File: config.mk
export PLATFORM = asap7
export DESIGN_NAME = nibble_serial_addsub_ctrl
export DESIGN_NICKNAME = d
export VERILOG_FILES = /design/src/rtl/nibble_serial_addsub_ctrl.sv
export SDC_FILE = /design/constraint.sdc
export NUM_CORES = 1
export LEC_CHECK = 0
export ABC_AREA = 1
export BUFFER_PORTS_ARGS = -buffer_cell BUFx2_ASAP7_75t_R
export CAP_MARGIN = 20
export CORE_ASPECT_RATIO = 0.6
export CORE_UTILIZATION = 30
export CORNER = BC
export DETAILED_ROUTE_END_ITERATION = 6
export PLACE_DENSITY = 0.49
export RECOVER_POWER = 25
export SETUP_SLACK_MARGIN = 5.0
export SKIP_LAST_GASP = 1
export SLEW_MARGIN = 20
export SYNTH_ARGS = -nofsm -noshare
export SYNTH_HDL_FRONTEND = slang
export SYNTH_SLANG_ARGS = --single-unit
File: constraint.sdc
# times in ps, capacitances in fF
create_clock -name i_clk -period 700 [get_ports i_clk]
set_input_delay 35 -clock i_clk [delete_from_list [all_inputs] [get_ports i_clk]]
set_output_delay 35 -clock i_clk [all_outputs]
set_load 1 [all_outputs]
File: src/rtl/nibble_serial_addsub_ctrl.sv
// Wide add/subtract sequenced through one 4-bit slice, LSB nibble first, one nibble per clock.
// Optional macro SIGNED_OVF_EN adds the o_ovf port (two's-complement overflow of the final result).
module nibble_serial_addsub_ctrl #(
  parameter  int NIBBLES = 4,
  localparam int W       = 4*NIBBLES
) (
  input  logic         i_clk,
  input  logic         i_rst,
  input  logic         i_start,
  input  logic         i_op,
  input  logic [W-1:0] i_a,
  input  logic [W-1:0] i_b,
  output logic         o_busy,
  output logic         o_done,
  output logic [W-1:0] o_result,
  output logic         o_cout
`ifdef SIGNED_OVF_EN
  ,
  output logic         o_ovf
`endif
);

  localparam int IW = (NIBBLES > 1) ? $clog2(NIBBLES) : 1;

  typedef enum logic [1:0] {S_IDLE, S_RUN, S_DONE} state_t;

  state_t         r_state, w_next;
  logic [W-1:0]   r_a, r_b, r_result;
  logic           r_op, r_cin, r_cout;
  logic [IW-1:0]  r_idx;
  logic [3:0]     w_a_nib, w_b_raw, w_b_nib;
  logic [4:0]     w_sum;
  logic           w_last, w_accept;

  // The shared slice: subtract is A + ~B with the initial carry preset to 1.
  assign w_a_nib = 4'(r_a >> {r_idx, 2'b00});
  assign w_b_raw = 4'(r_b >> {r_idx, 2'b00});
  assign w_b_nib = r_op ? w_b_raw : ~w_b_raw;
  assign w_sum   = {1'b0, w_a_nib} + {1'b0, w_b_nib} + {4'b0, r_cin};
  assign w_last  = (r_idx == IW'(NIBBLES-1));

  always_ff @(posedge i_clk) begin
    if (i_rst) r_state <= S_IDLE;
    else       r_state <= w_next;
  end

  always_comb begin
    w_next   = r_state;
    w_accept = 1'b0;
    o_busy   = 1'b0;
    o_done   = 1'b0;
    case (r_state)
      S_IDLE: if (i_start) begin
        w_accept = 1'b1;
        w_next   = S_RUN;
      end
      S_RUN: begin
        o_busy = 1'b1;
        if (w_last) w_next = S_DONE;
      end
      S_DONE: begin
        o_done = 1'b1;
        w_next = S_IDLE;
      end
      default: w_next = S_IDLE;
    endcase
  end

`ifdef SIGNED_OVF_EN
  logic r_ovf;
  assign o_ovf = r_ovf;
`endif

  always_ff @(posedge i_clk) begin
    if (i_rst) begin
      r_a      <= '0;
      r_b      <= '0;
      r_op     <= 1'b0;
      r_cin    <= 1'b0;
      r_idx    <= '0;
      r_result <= '0;
      r_cout   <= 1'b0;
`ifdef SIGNED_OVF_EN
      r_ovf    <= 1'b0;
`endif
    end else if (w_accept) begin
      r_a   <= i_a;
      r_b   <= i_b;
      r_op  <= i_op;
      r_idx <= '0;
      r_cin <= ~i_op;
    end else if (r_state == S_RUN) begin
      for (int n = 0; n < NIBBLES; n++)
        if (r_idx == IW'(n)) r_result[4*n +: 4] <= w_sum[3:0];
      r_cin <= w_sum[4];
      r_idx <= r_idx + 1'b1;
      if (w_last) begin
        r_cout <= r_op ? w_sum[4] : ~w_sum[4];
`ifdef SIGNED_OVF_EN
        // Carry into the MSB is recovered from the top bit's sum: a ^ b ^ s.
        r_ovf  <= w_sum[4] ^ (w_a_nib[3] ^ w_b_nib[3] ^ w_sum[3]);
`endif
      end
    end
  end

  assign o_result = r_result;
  assign o_cout   = r_cout;

endmodule

==> metrics.yaml, run 1 <==
arrival_ps: 406
ys_seq_area_frac: 0.4061
cts_tree: "done"
syn_inst: 312
hold_path.class: "in2reg"
swShare: 0.2908
grt_use_total: 0.05462
rows: 32
io-pin-count: 55
antenna_cells: 0
combPwrFrac: 0.260
clk_pin_slew_ps: 23
drc: 0
period_needed_ps: 368.7
first_global_vias: 2552
p_leak_nw: 26.69
dpl.cell_count: 415
crit_path_frequent_cell: "FAx1"
cts_made_buffers: 5
layout-drive-gt1-share: 0.4294
cts_buffer_depth: 2
status: "completed"
seqPwrFrac: 0.490
wl_per_cell_um: 1.864
synth.area.top_cells: "DFFHQNx1 (41%), OA21x2 (18%), INVx1 (6.8%)"
core_region_area_sq_um: 127.4
syn-cell-area_sq_um: 39.50
synth_most_common_cell: "OA21x2"
rsz0062_at_grt: "false"
async_flop_share: 0
crit_path_top_delay_cell: "DFFHQNx1"
drt_wl_total_um: 792
io_buffers: 54
ys_ff_latch: 55
power_density_nw_per_um2: 6055
crit_fanout: 10
area_growth_pct: 13.59
synth_common_cells: "OA21x2 (71), INVx1 (61), DFFHQNx1 (55)"
antenna_left: 0
fin_total_pwr_uw: 271.6
slew_headroom: 0.2923
cp-end-kind: "register"
setup_viol: 0
num_vias: 2658
postCtsSetupBuffers: 0
stdcell_count: 425
final_max_slew_viol_count: 0
worstMarginPinSlew_ps: 226.5
cp_top_family: "adder cells"
vdd_ir_drop_max_mv: 1.182
power.switching_uw: 79.00
die_area_sq_um: 183.1
finalSetupTns_ps: 0
synth_cell_type_count: 26
root_buffer: "BUFx4"
fin_nets: 399
yosysWarningCount: 1
die_height_um: 10.89
synth_nets: 351
period_share: 0.5268
grt_overflow: 0
routed_via_density: 6.254
clkPwrFrac: 0.250
path_buf_inv: 1
initial_utilization: 0.3101
grt_max_degree: 42
fmax_mhz: 2712
avgSynthCellArea_sq_um: 0.1266
final-hold-violation-count: 0
gp_congestion: 0.5411
htree_levels: 2
ys.flop_type: "DFFHQNx1"
path_cells: "NOR2x2, AO22x1, AO221x1, XOR2x2, FAx1, INVx1, FAx1, FAx1, OA21x2"
cpPeakStageDelay_ps: 89
synth_area_leader_cell: "DFFHQNx1"
clock_sinks: 55
skew_ps: 2.789
intPower_uw: 192.6
drt_iter0_markers: 40
cp.required_ps: 737
drtPass1Iterations: 3
clock_latency_ps: 45
worstSetupStartpointType: "register"
dpl.hpwl_um: 585.6
die_w_um: 16.81
grt_first_pass_wirelength_um: 1274
netlist.area_leader.share: 0.4061
worstSetupPathType: "reg2reg"
max_cap_viol_count: 0
## repair_timing
action                    4_1_cts  5_1_grt
hold buffers                    0        2
gates resized for setup         0        0
hold endpoints to repair        0        2
## worst register-to-register path, stage delays in order (launching register included)
cell,delay (ps)
DFFHQNx1,89
NOR2x2,39
AO22x1,27
AO221x1,23
XOR2x2,21
FAx1,15
INVx1,12
FAx1,36
FAx1,72
OA21x2,28
## state kept, by name, summed over array words and instances (netlist names)
| register | flops |
|---|---|
| o_result | 16 |
| r_a | 16 |
| r_b | 16 |
| r_idx | 2 |
| r_state | 2 |
| o_cout | 1 |
| r_cin | 1 |
| r_op | 1 |
## layout make-up
| type | count | area [sq um] |
|---|---|---|
| Clock buffer | 8 | 0.8894 |
| Fill cell | 655 | 82.51 |
| Inverter | 64 | 2.974 |
| Multi-Input combinational cell | 178 | 19.01 |
| Sequential cell | 55 | 16.04 |
| Tap cell | 64 | 1.866 |
| Timing Repair Buffer | 56 | 4.082 |
## placed cells by master, fill, tap and decap left out, types with 3 or more instances in the layout
cell / n
OA21x2: 71
NOR2x1: 9
INVx1: 61
AND2x2: 8
NAND2x1: 17
OAI21x1: 6
AO21x1: 18
AO221x1: 4
DFFHQNx1: 55
XOR2x2: 3
BUFx4: 5
FAx1: 3
AOI21x1: 19
BUFx2: 58
AO22x1: 4
NAND3x1: 3
## layer usage
metal  track usage  wire [um]
M7               0          0
M6               0          0
M5         0.01431         24
M4         0.02424         51
M3         0.08589        315
M2          0.1455        400
## power by group through the flow
| stage | sequential, mW | clock (mW) | combinational, mW |
|---|---|---|---|
| 5_1_grt | 0.134 | 0.0721 | 0.0747 |
| 4_1_cts | 0.133 | 0.0697 | 0.0710 |
| 6_report | 0.133 | 0.0679 | 0.0706 |
| 3_3_place_gp | 0.138 | 0 | 0.0709 |
| 3_5_place_dp | 0.138 | 0 | 0.0707 |
| 2_1_floorplan | 0.136 | 0 | 0.0603 |
## metrics by stage
step | hold slack [ps] | setup slack [ps] | area (sq um) | utilization
after detailed placement | 36.17 | 329.5 | 43.83 | 0.3441
after global placement | 36.08 | 334.0 | 43.83 | 0.3441
after global routing | 0.03770 | 318.2 | 44.86 | 0.3522
after floorplan | 35.12 | 392.7 | 39.50 | -
after CTS | 0.9595 | 332.0 | 44.72 | 0.3511
final | 2.304 | 331.3 | 44.86 | 0.3522
## logic make-up after synthesis
logic type                 count (synthesis)  synth area share
adders and majority gates                  3           0.01550
and+or+nand+nor                           45            0.1107
buffers and inverters                     79            0.1126
xor gates and xnor gates                   4           0.01661
AOI/OAI and AO/OA                        126            0.3385
DFF                                       55            0.4061
## worst paths after layout
path / start / endpoint / slack (ps) / cells past startpoint
hold / removal: i_a[1] / r_a[1] / 2 / 2
setup reg to reg: r_idx[0] / o_result[2] / 331 / 9
hold reg to reg: o_result[5] / o_result[5] / 36 / 1
setup / recovery: r_idx[0] / o_result[2] / 331 / 9
Note: power is estimated with default switching activity, not from simulation.
==> inputs of run 2 (changes only) <==
Settings changed: ABC_AREA 1 to 0.
Clock period 700 ps to 350 ps, I/O delays scaled along.
==> run 2 against run 1 <==
Synthesized cell count down 0.32%. Final cell count up 4.9%. Core utilization up 0.66 points. Clock skew about the same. Flip-flop and latch count unchanged. First-iteration DRC count up 68%. Fmax up 9.9%. Die area up 2.6%. Register-to-register slack worse by 320 ps. Worst hold slack better by 0.60 ps. Total power up 94%. Wire length up 3.3%. Critical path type unchanged. Highest routed layer unchanged.
==> metrics.yaml, run 2 <==
p_leak_nw: 29.82  # was 26.69 nW
io_buffers: 54  # unchanged
layout-drive-gt1-share: 0.5132  # was 0.4294
rsz0062_at_grt: "true"  # was false
cts_made_buffers: 5  # unchanged
core_region_area_sq_um: 133.3  # was 127.4 sq um
skew_ps: 2.753  # was 2.789 ps
clk_pin_slew_ps: 22  # was 23 ps
rows: 33  # was 32
fmax_mhz: 2981  # was 2712 MHz
initial_utilization: 0.3053  # was 0.3101
drt_iter0_markers: 67  # was 40
ys_ff_latch: 55  # unchanged
synth.area.top_cells: "DFFHQNx1 (39%), OA211x2 (17%), NAND2x1 (10%)"  # was DFFHQNx1 (41%), OA21x2 (18%), INVx1 (6.8%)
setup_viol: 0  # unchanged
fin_total_pwr_uw: 528.3  # was 271.6 uW
grt_use_total: 0.05352  # was 0.05462
arrival_ps: 380  # was 406 ps
stdcell_count: 446  # was 425
cpPeakStageDelay_ps: 65  # was 89 ps
grt.m2_usage: 0.1486  # was 0.1455
period_needed_ps: 335.4  # was 368.7 ps
netlist.area_leader.share: 0.3941  # was 0.4061
final_max_slew_viol_count: 0  # unchanged
vdd_ir_drop_max_mv: 2.141  # was 1.182 mV
final_common_cell: "BUFx2"  # was OA21x2
clock_sinks: 55  # unchanged
fin_nets: 419  # was 399
synth_most_common_cell: "OA211x2"  # was OA21x2
syn_inst: 311  # was 312
yosysWarningCount: 1  # unchanged
cts.repair.resized: 0  # unchanged
cp.required_ps: 394  # was 737 ps
synth_area_leader_cell: "DFFHQNx1"  # unchanged
gp_congestion: 0.5534  # was 0.5411
die_height_um: 11.02  # was 10.89 um
final-hold-violation-count: 0  # unchanged
routed_via_density: 6.478  # was 6.254
drc: 0  # unchanged
htree_levels: 2  # unchanged
avgSynthCellArea_sq_um: 0.1308  # was 0.1266 sq um
status: "completed"  # unchanged
fin_util: 0.3588  # was 0.3522
min_from: "i_a[5]"  # was i_a[1]
antenna_cells: 0  # unchanged
root_buffer: "BUFx4"  # unchanged
grtUsagem4: 0.02508  # was 0.02424
async_flop_share: 0  # unchanged
max_cap_viol_count: 0  # unchanged
slew_headroom: 0.5221  # was 0.2923
drtPass1Iterations: 4  # was 3
die_area_sq_um: 187.7  # was 183.1 sq um
antenna_left: 0  # unchanged
worstSetupPathType: "reg2reg"  # unchanged
r2r-start: "r_idx[1]"  # was r_idx[0]
crit_path_top_delay_cell: "DFFHQNx1"  # unchanged
ys_seq_area_frac: 0.3941  # was 0.4061
crit_fanout: 10  # unchanged
path_cells: "BUFx3, NAND2x1, OA211x2, AO21x1, FAx1, INVx1, FAx1, INVx1, OR5x1, OA31x2, OA211x2, OR3x2"  # was NOR2x2, AO22x1, AO221x1, XOR2x2, FAx1, INVx1, FAx1, FAx1, OA21x2
syn-cell-area_sq_um: 40.69  # was 39.50 sq um
critical_path.startpoint: "r_idx[1]"  # was r_idx[0]
synth_common_cells: "OA211x2 (59), DFFHQNx1 (55), NAND2x1 (48)"  # was OA21x2 (71), INVx1 (61), DFFHQNx1 (55)
finalSetupTns_ps: 0  # unchanged
fill_cells: 666  # was 655
synth_nets: 350  # was 351
die_w_um: 17.04  # was 16.81 um
top_usage_layer: "M2"  # unchanged
wl_per_cell_um: 1.834  # was 1.864 um
io-pin-count: 55  # unchanged
ys.flop_type: "DFFHQNx1"  # unchanged
path_buf_inv: 3  # was 1
cts_tree: "done"  # unchanged
num_vias: 2889  # was 2658
drt_wl_total_um: 818  # was 792 um
grtUsagem3: 0.08087  # was 0.08589
cp_top_family: "compound AO/OA/AOI/OAI gates"  # was adder cells
worstMarginPinSlew_ps: 152.9  # was 226.5 ps
period_share: 0.9583  # was 0.5268
clock_latency_ps: 44  # was 45 ps
final_cell_mix: "BUFx2 (77), OA211x2 (59), DFFHQNx1 (55)"  # was OA21x2 (71), INVx1 (61), BUFx2 (58)
power_density_nw_per_um2: 11050  # was 6055 nW/um^2
synth_cell_type_count: 30  # was 26
hold_path.class: "in2reg"  # unchanged
dpl.hpwl_um: 613.9  # was 585.6 um
worstSetupStartpointType: "register"  # unchanged
grt_first_pass_wirelength_um: 1290  # was 1274 um
dpl.cell_count: 416  # was 415
cp-end-kind: "register"  # unchanged
cts_buffer_depth: 2  # unchanged
area_growth_pct: 17.52  # was 13.59%
grt_overflow: 0  # unchanged
first_global_vias: 2657  # was 2552
grt_max_degree: 57  # was 42
-- run 2: routing by layer --
layer / wire length (um) / vias to the layer above
M7: 0 / -
M6: 0 / 0
M5: 16 / 0
M4: 63 / 28
M3: 312 / 125
M2: 425 / 1551
M1: - / 1185
-- run 2: area by class of cell --
type / instances / area, sq um / share of cell area
inverters: 43 / 1.910 / 0.03994
well taps: 66 / 1.925 / 0.04024
repair buffers: 84 / 6.299 / 0.1317
clock buffers: 6 / 0.5832 / 0.01220
flip-flops and latches: 55 / 16.04 / 0.3354
multi-input cells: 191 / 21.00 / 0.4390
clock inverters: 1 / 0.07290 / 0.001524
-- run 2: worst paths after layout --
check,slack (ps),cells after the start,endpoint
worst max register to register,15,12,o_cout
worst max-delay path,15,12,o_cout
worst min register to register,52,2,r_b[13]
worst min-delay path,3,3,r_a[5]
-- run 2: worst min-delay path, cell delays in order --
cell and delay, ps:
BUFx2 10, BUFx2 12, OA211x2 21
-- run 2: cell families after synthesis --
kind of cell | after synthesis | share of synthesized area
AOI/OAI and AO/OA | 91 | 0.2762
xor gates and xnor gates | 4 | 0.01576
adders and majority gates | 3 | 0.01505
buffers and inverters | 65 | 0.08993
DFF | 55 | 0.3941
and+or+nand+nor | 93 | 0.2089
-- run 2: per-stage QoR --
step	cell area (sq um)	hold slack, ps	setup slack (ps)
5_1_grt	47.82	1.072	3.645
3_3_place_gp	45.48	32.02	18.17
2_1_floorplan	40.78	13.90	5.398
4_1_cts	47.73	1.846	17.01
6_report	47.82	2.904	14.59
3_5_place_dp	45.48	32.16	12.03
-- run 2: timing repair --
action / CTS / global route
hold endpoints to repair: 21 / 0
setup endpoints to repair: 0 / 4
hold buffers: 22 / 0
setup buffers: 0 / 1
-- run 2: report_power, final --
part           leakage, nW  internal, mW  switching, mW
clock network        0.473        0.0400         0.0752
logic                 20.4        0.0763         0.0680
registers             8.91         0.256         0.0123
==> inputs of run 3 (changes only) <==
Settings changed: CTS_BUF_LIST set to BUFx8_ASAP7_75t_R, SKIP_LAST_GASP 1 to not set.
==> run 3 against run 2 <==
Sequential share of layout area decreased by 0.18 points. Worst hold slack got worse by 0.60 ps. Register-to-register slack improved by 3 ps. Core utilization increased by 0.20 points. Sequential power about the same. Critical path type unchanged. Largest cell class unchanged. Largest power group unchanged. Highest routed layer unchanged.
==> metrics.yaml, run 3 (same netlist as run 2, synthesis figures left out) <==
status: "completed"  # unchanged
die_height_um: 11.02  # unchanged
max_cap_viol_count: 0  # unchanged
stdcell_count: 445  # was 446
grt_overflow: 0  # unchanged
core_region_area_sq_um: 133.3  # unchanged
num_vias: 2857  # was 2889
period_needed_ps: 332.7  # was 335.4 ps
crit_fanout: 10  # unchanged
hold_ws_ps: 2.300  # was 2.904 ps
skew_ps: 2.315  # was 2.753 ps
hold_path.class: "in2reg"  # unchanged
htree_levels: 2  # unchanged
rsz0062_at_grt: "false"  # was true
initial_utilization: 0.3053  # unchanged
dpl_cell_area_sq_um: 45.48  # unchanged
dpl.hpwl_um: 613.9  # unchanged
wl_per_cell_um: 1.820  # was 1.834 um
cpPeakStageDelay_ps: 64  # was 65 ps
final_area_sq_um: 48.08  # was 47.82 sq um
final_common_cell: "BUFx2"  # unchanged
cts_made_buffers: 5  # unchanged
pre_cts_ws_ps: 12.03  # unchanged
drtPass1Iterations: 4  # unchanged
seqPwrFrac: 0.483  # was 0.509
io_buffers: 54  # unchanged
layout-drive-gt1-share: 0.5092  # was 0.5132
worstSetupPathType: "reg2reg"  # unchanged
p_leak_nw: 30.13  # was 29.82 nW
fmax_mhz: 3005  # was 2981 MHz
dr_wl_m4_um: 68  # was 63 um
io-pin-count: 55  # unchanged
arrival_ps: 368  # was 380 ps
drt_iter0_markers: 72  # was 67
die_w_um: 17.04  # unchanged
drc: 0  # unchanged
wl_m3_um: 300  # was 312 um
clkPwrFrac: 0.260  # was 0.218
cp.required_ps: 385  # was 394 ps
vdd_ir_drop_max_mv: 2.503  # was 2.141 mV
area_growth_pct: 18.16  # was 17.52%
cts_tree: "done"  # unchanged
grt_max_degree: 57  # unchanged
slew_headroom: 0.5239  # was 0.5221
final_cell_mix: "BUFx2 (75), OA211x2 (59), DFFHQNx1 (55)"  # was BUFx2 (77), OA211x2 (59), DFFHQNx1 (55)
path_cells: "BUFx3, NAND2x1, OA211x2, AO21x1, FAx1, INVx1, FAx1, INVx1, OR5x1, OA31x2, OA211x2, OR3x2"  # unchanged
intPower_uw: 401.5  # was 372.7 uW
fin_ws_ps: 17.26  # was 14.59 ps
gp_congestion: 0.5534  # unchanged
antenna_cells: 0  # unchanged
drt_wl_total_um: 810  # was 818 um
worstMarginPinSlew_ps: 152.4  # was 152.9 ps
swShare: 0.2823  # was 0.2944
root_buffer: "BUFx8"  # was BUFx4
die_area_sq_um: 187.7  # unchanged
cts_buffer_depth: 2  # unchanged
fin_total_pwr_uw: 559.5  # was 528.3 uW
antenna_left: 0  # unchanged
clock_latency_ps: 38  # was 44 ps
grt_use_total: 0.05315  # was 0.05352
power.switching_uw: 157.9  # was 155.5 uW
worstSetupStartpointType: "register"  # unchanged
drt-m2-wl_um: 425  # unchanged
routed_via_density: 6.420  # was 6.478
finalSetupTns_ps: 0  # unchanged
setup_viol: 0  # unchanged
final_max_slew_viol_count: 0  # unchanged
final-hold-violation-count: 0  # unchanged
path_buf_inv: 3  # unchanged
clk_pin_slew_ps: 15  # was 22 ps
dpl.cell_count: 416  # unchanged
grt_first_pass_wirelength_um: 1282  # was 1290 um
period_share: 0.9507  # was 0.9583
clock_sinks: 55  # unchanged
fin_nets: 418  # was 419
first_global_vias: 2637  # was 2657
rows: 33  # unchanged
power_density_nw_per_um2: 11640  # was 11050 nW/um^2
cp_top_family: "compound AO/OA/AOI/OAI gates"  # unchanged
crit_path_top_delay_cell: "DFFHQNx1"  # unchanged
cts.repair.resized: 0  # unchanged
cp-end-kind: "register"  # unchanged
combPwrFrac: 0.257  # was 0.273
fin_util: 0.3608  # was 0.3588
[run 3: cell count changes in the layout (fill, tap and decap cells not counted)]
cell	delta
BUFx8	+5
BUFx2	-2
BUFx4	-5
INVx1	+1
[run 3: cell type report]
cell class	instances	area, sq um
fill	665	85.19
clock inverter	2	0.1166
tap	66	1.925
clock buffer	5	0.8748
sequential	55	16.04
timing repair buffer	83	6.226
multi-input combinational	191	21.00
inverter	43	1.910
[run 3: worst paths after layout]
check / end / slack (ps) / start / depth (start not counted)
worst max-delay path: o_cout / 17 / r_idx[1] / 12
worst min-delay path: r_state[1] / 2 / i_rst / 3
worst max register to register: o_cout / 17 / r_idx[1] / 12
worst min register to register: r_b[13] / 52 / r_b[13] / 2
[run 3: tightest hold or removal path, stage by stage]
cell	delay [ps]
BUFx2	10
BUFx2	15
NOR2x1	9
[run 3: power groups by stage]
stage | combinational, mW | clock (mW) | sequential, mW
after global placement | 0.136 | 0 | 0.278
final | 0.144 | 0.145 | 0.270
after global routing | 0.152 | 0.153 | 0.271
after detailed placement | 0.136 | 0 | 0.278
after floorplan | 0.112 | 0 | 0.276
after CTS | 0.141 | 0.148 | 0.271
[run 3: what timing repair did]
item	4_1_cts	5_1_grt
endpoints found under the hold margin	21	0
setup buffers	0	1
hold buffers	21	0
endpoints found under the setup margin	0	2
[run 3: per-layer routing]
metal	vias to the layer above	GRT usage	part of all wire
M1	1183	-	-
M2	1512	0.1478	0.52
M3	135	0.08038	0.37
M4	27	0.02508	0.084
M5	0	0.01014	0.020
M6	0	0	0
M7	-	0	0
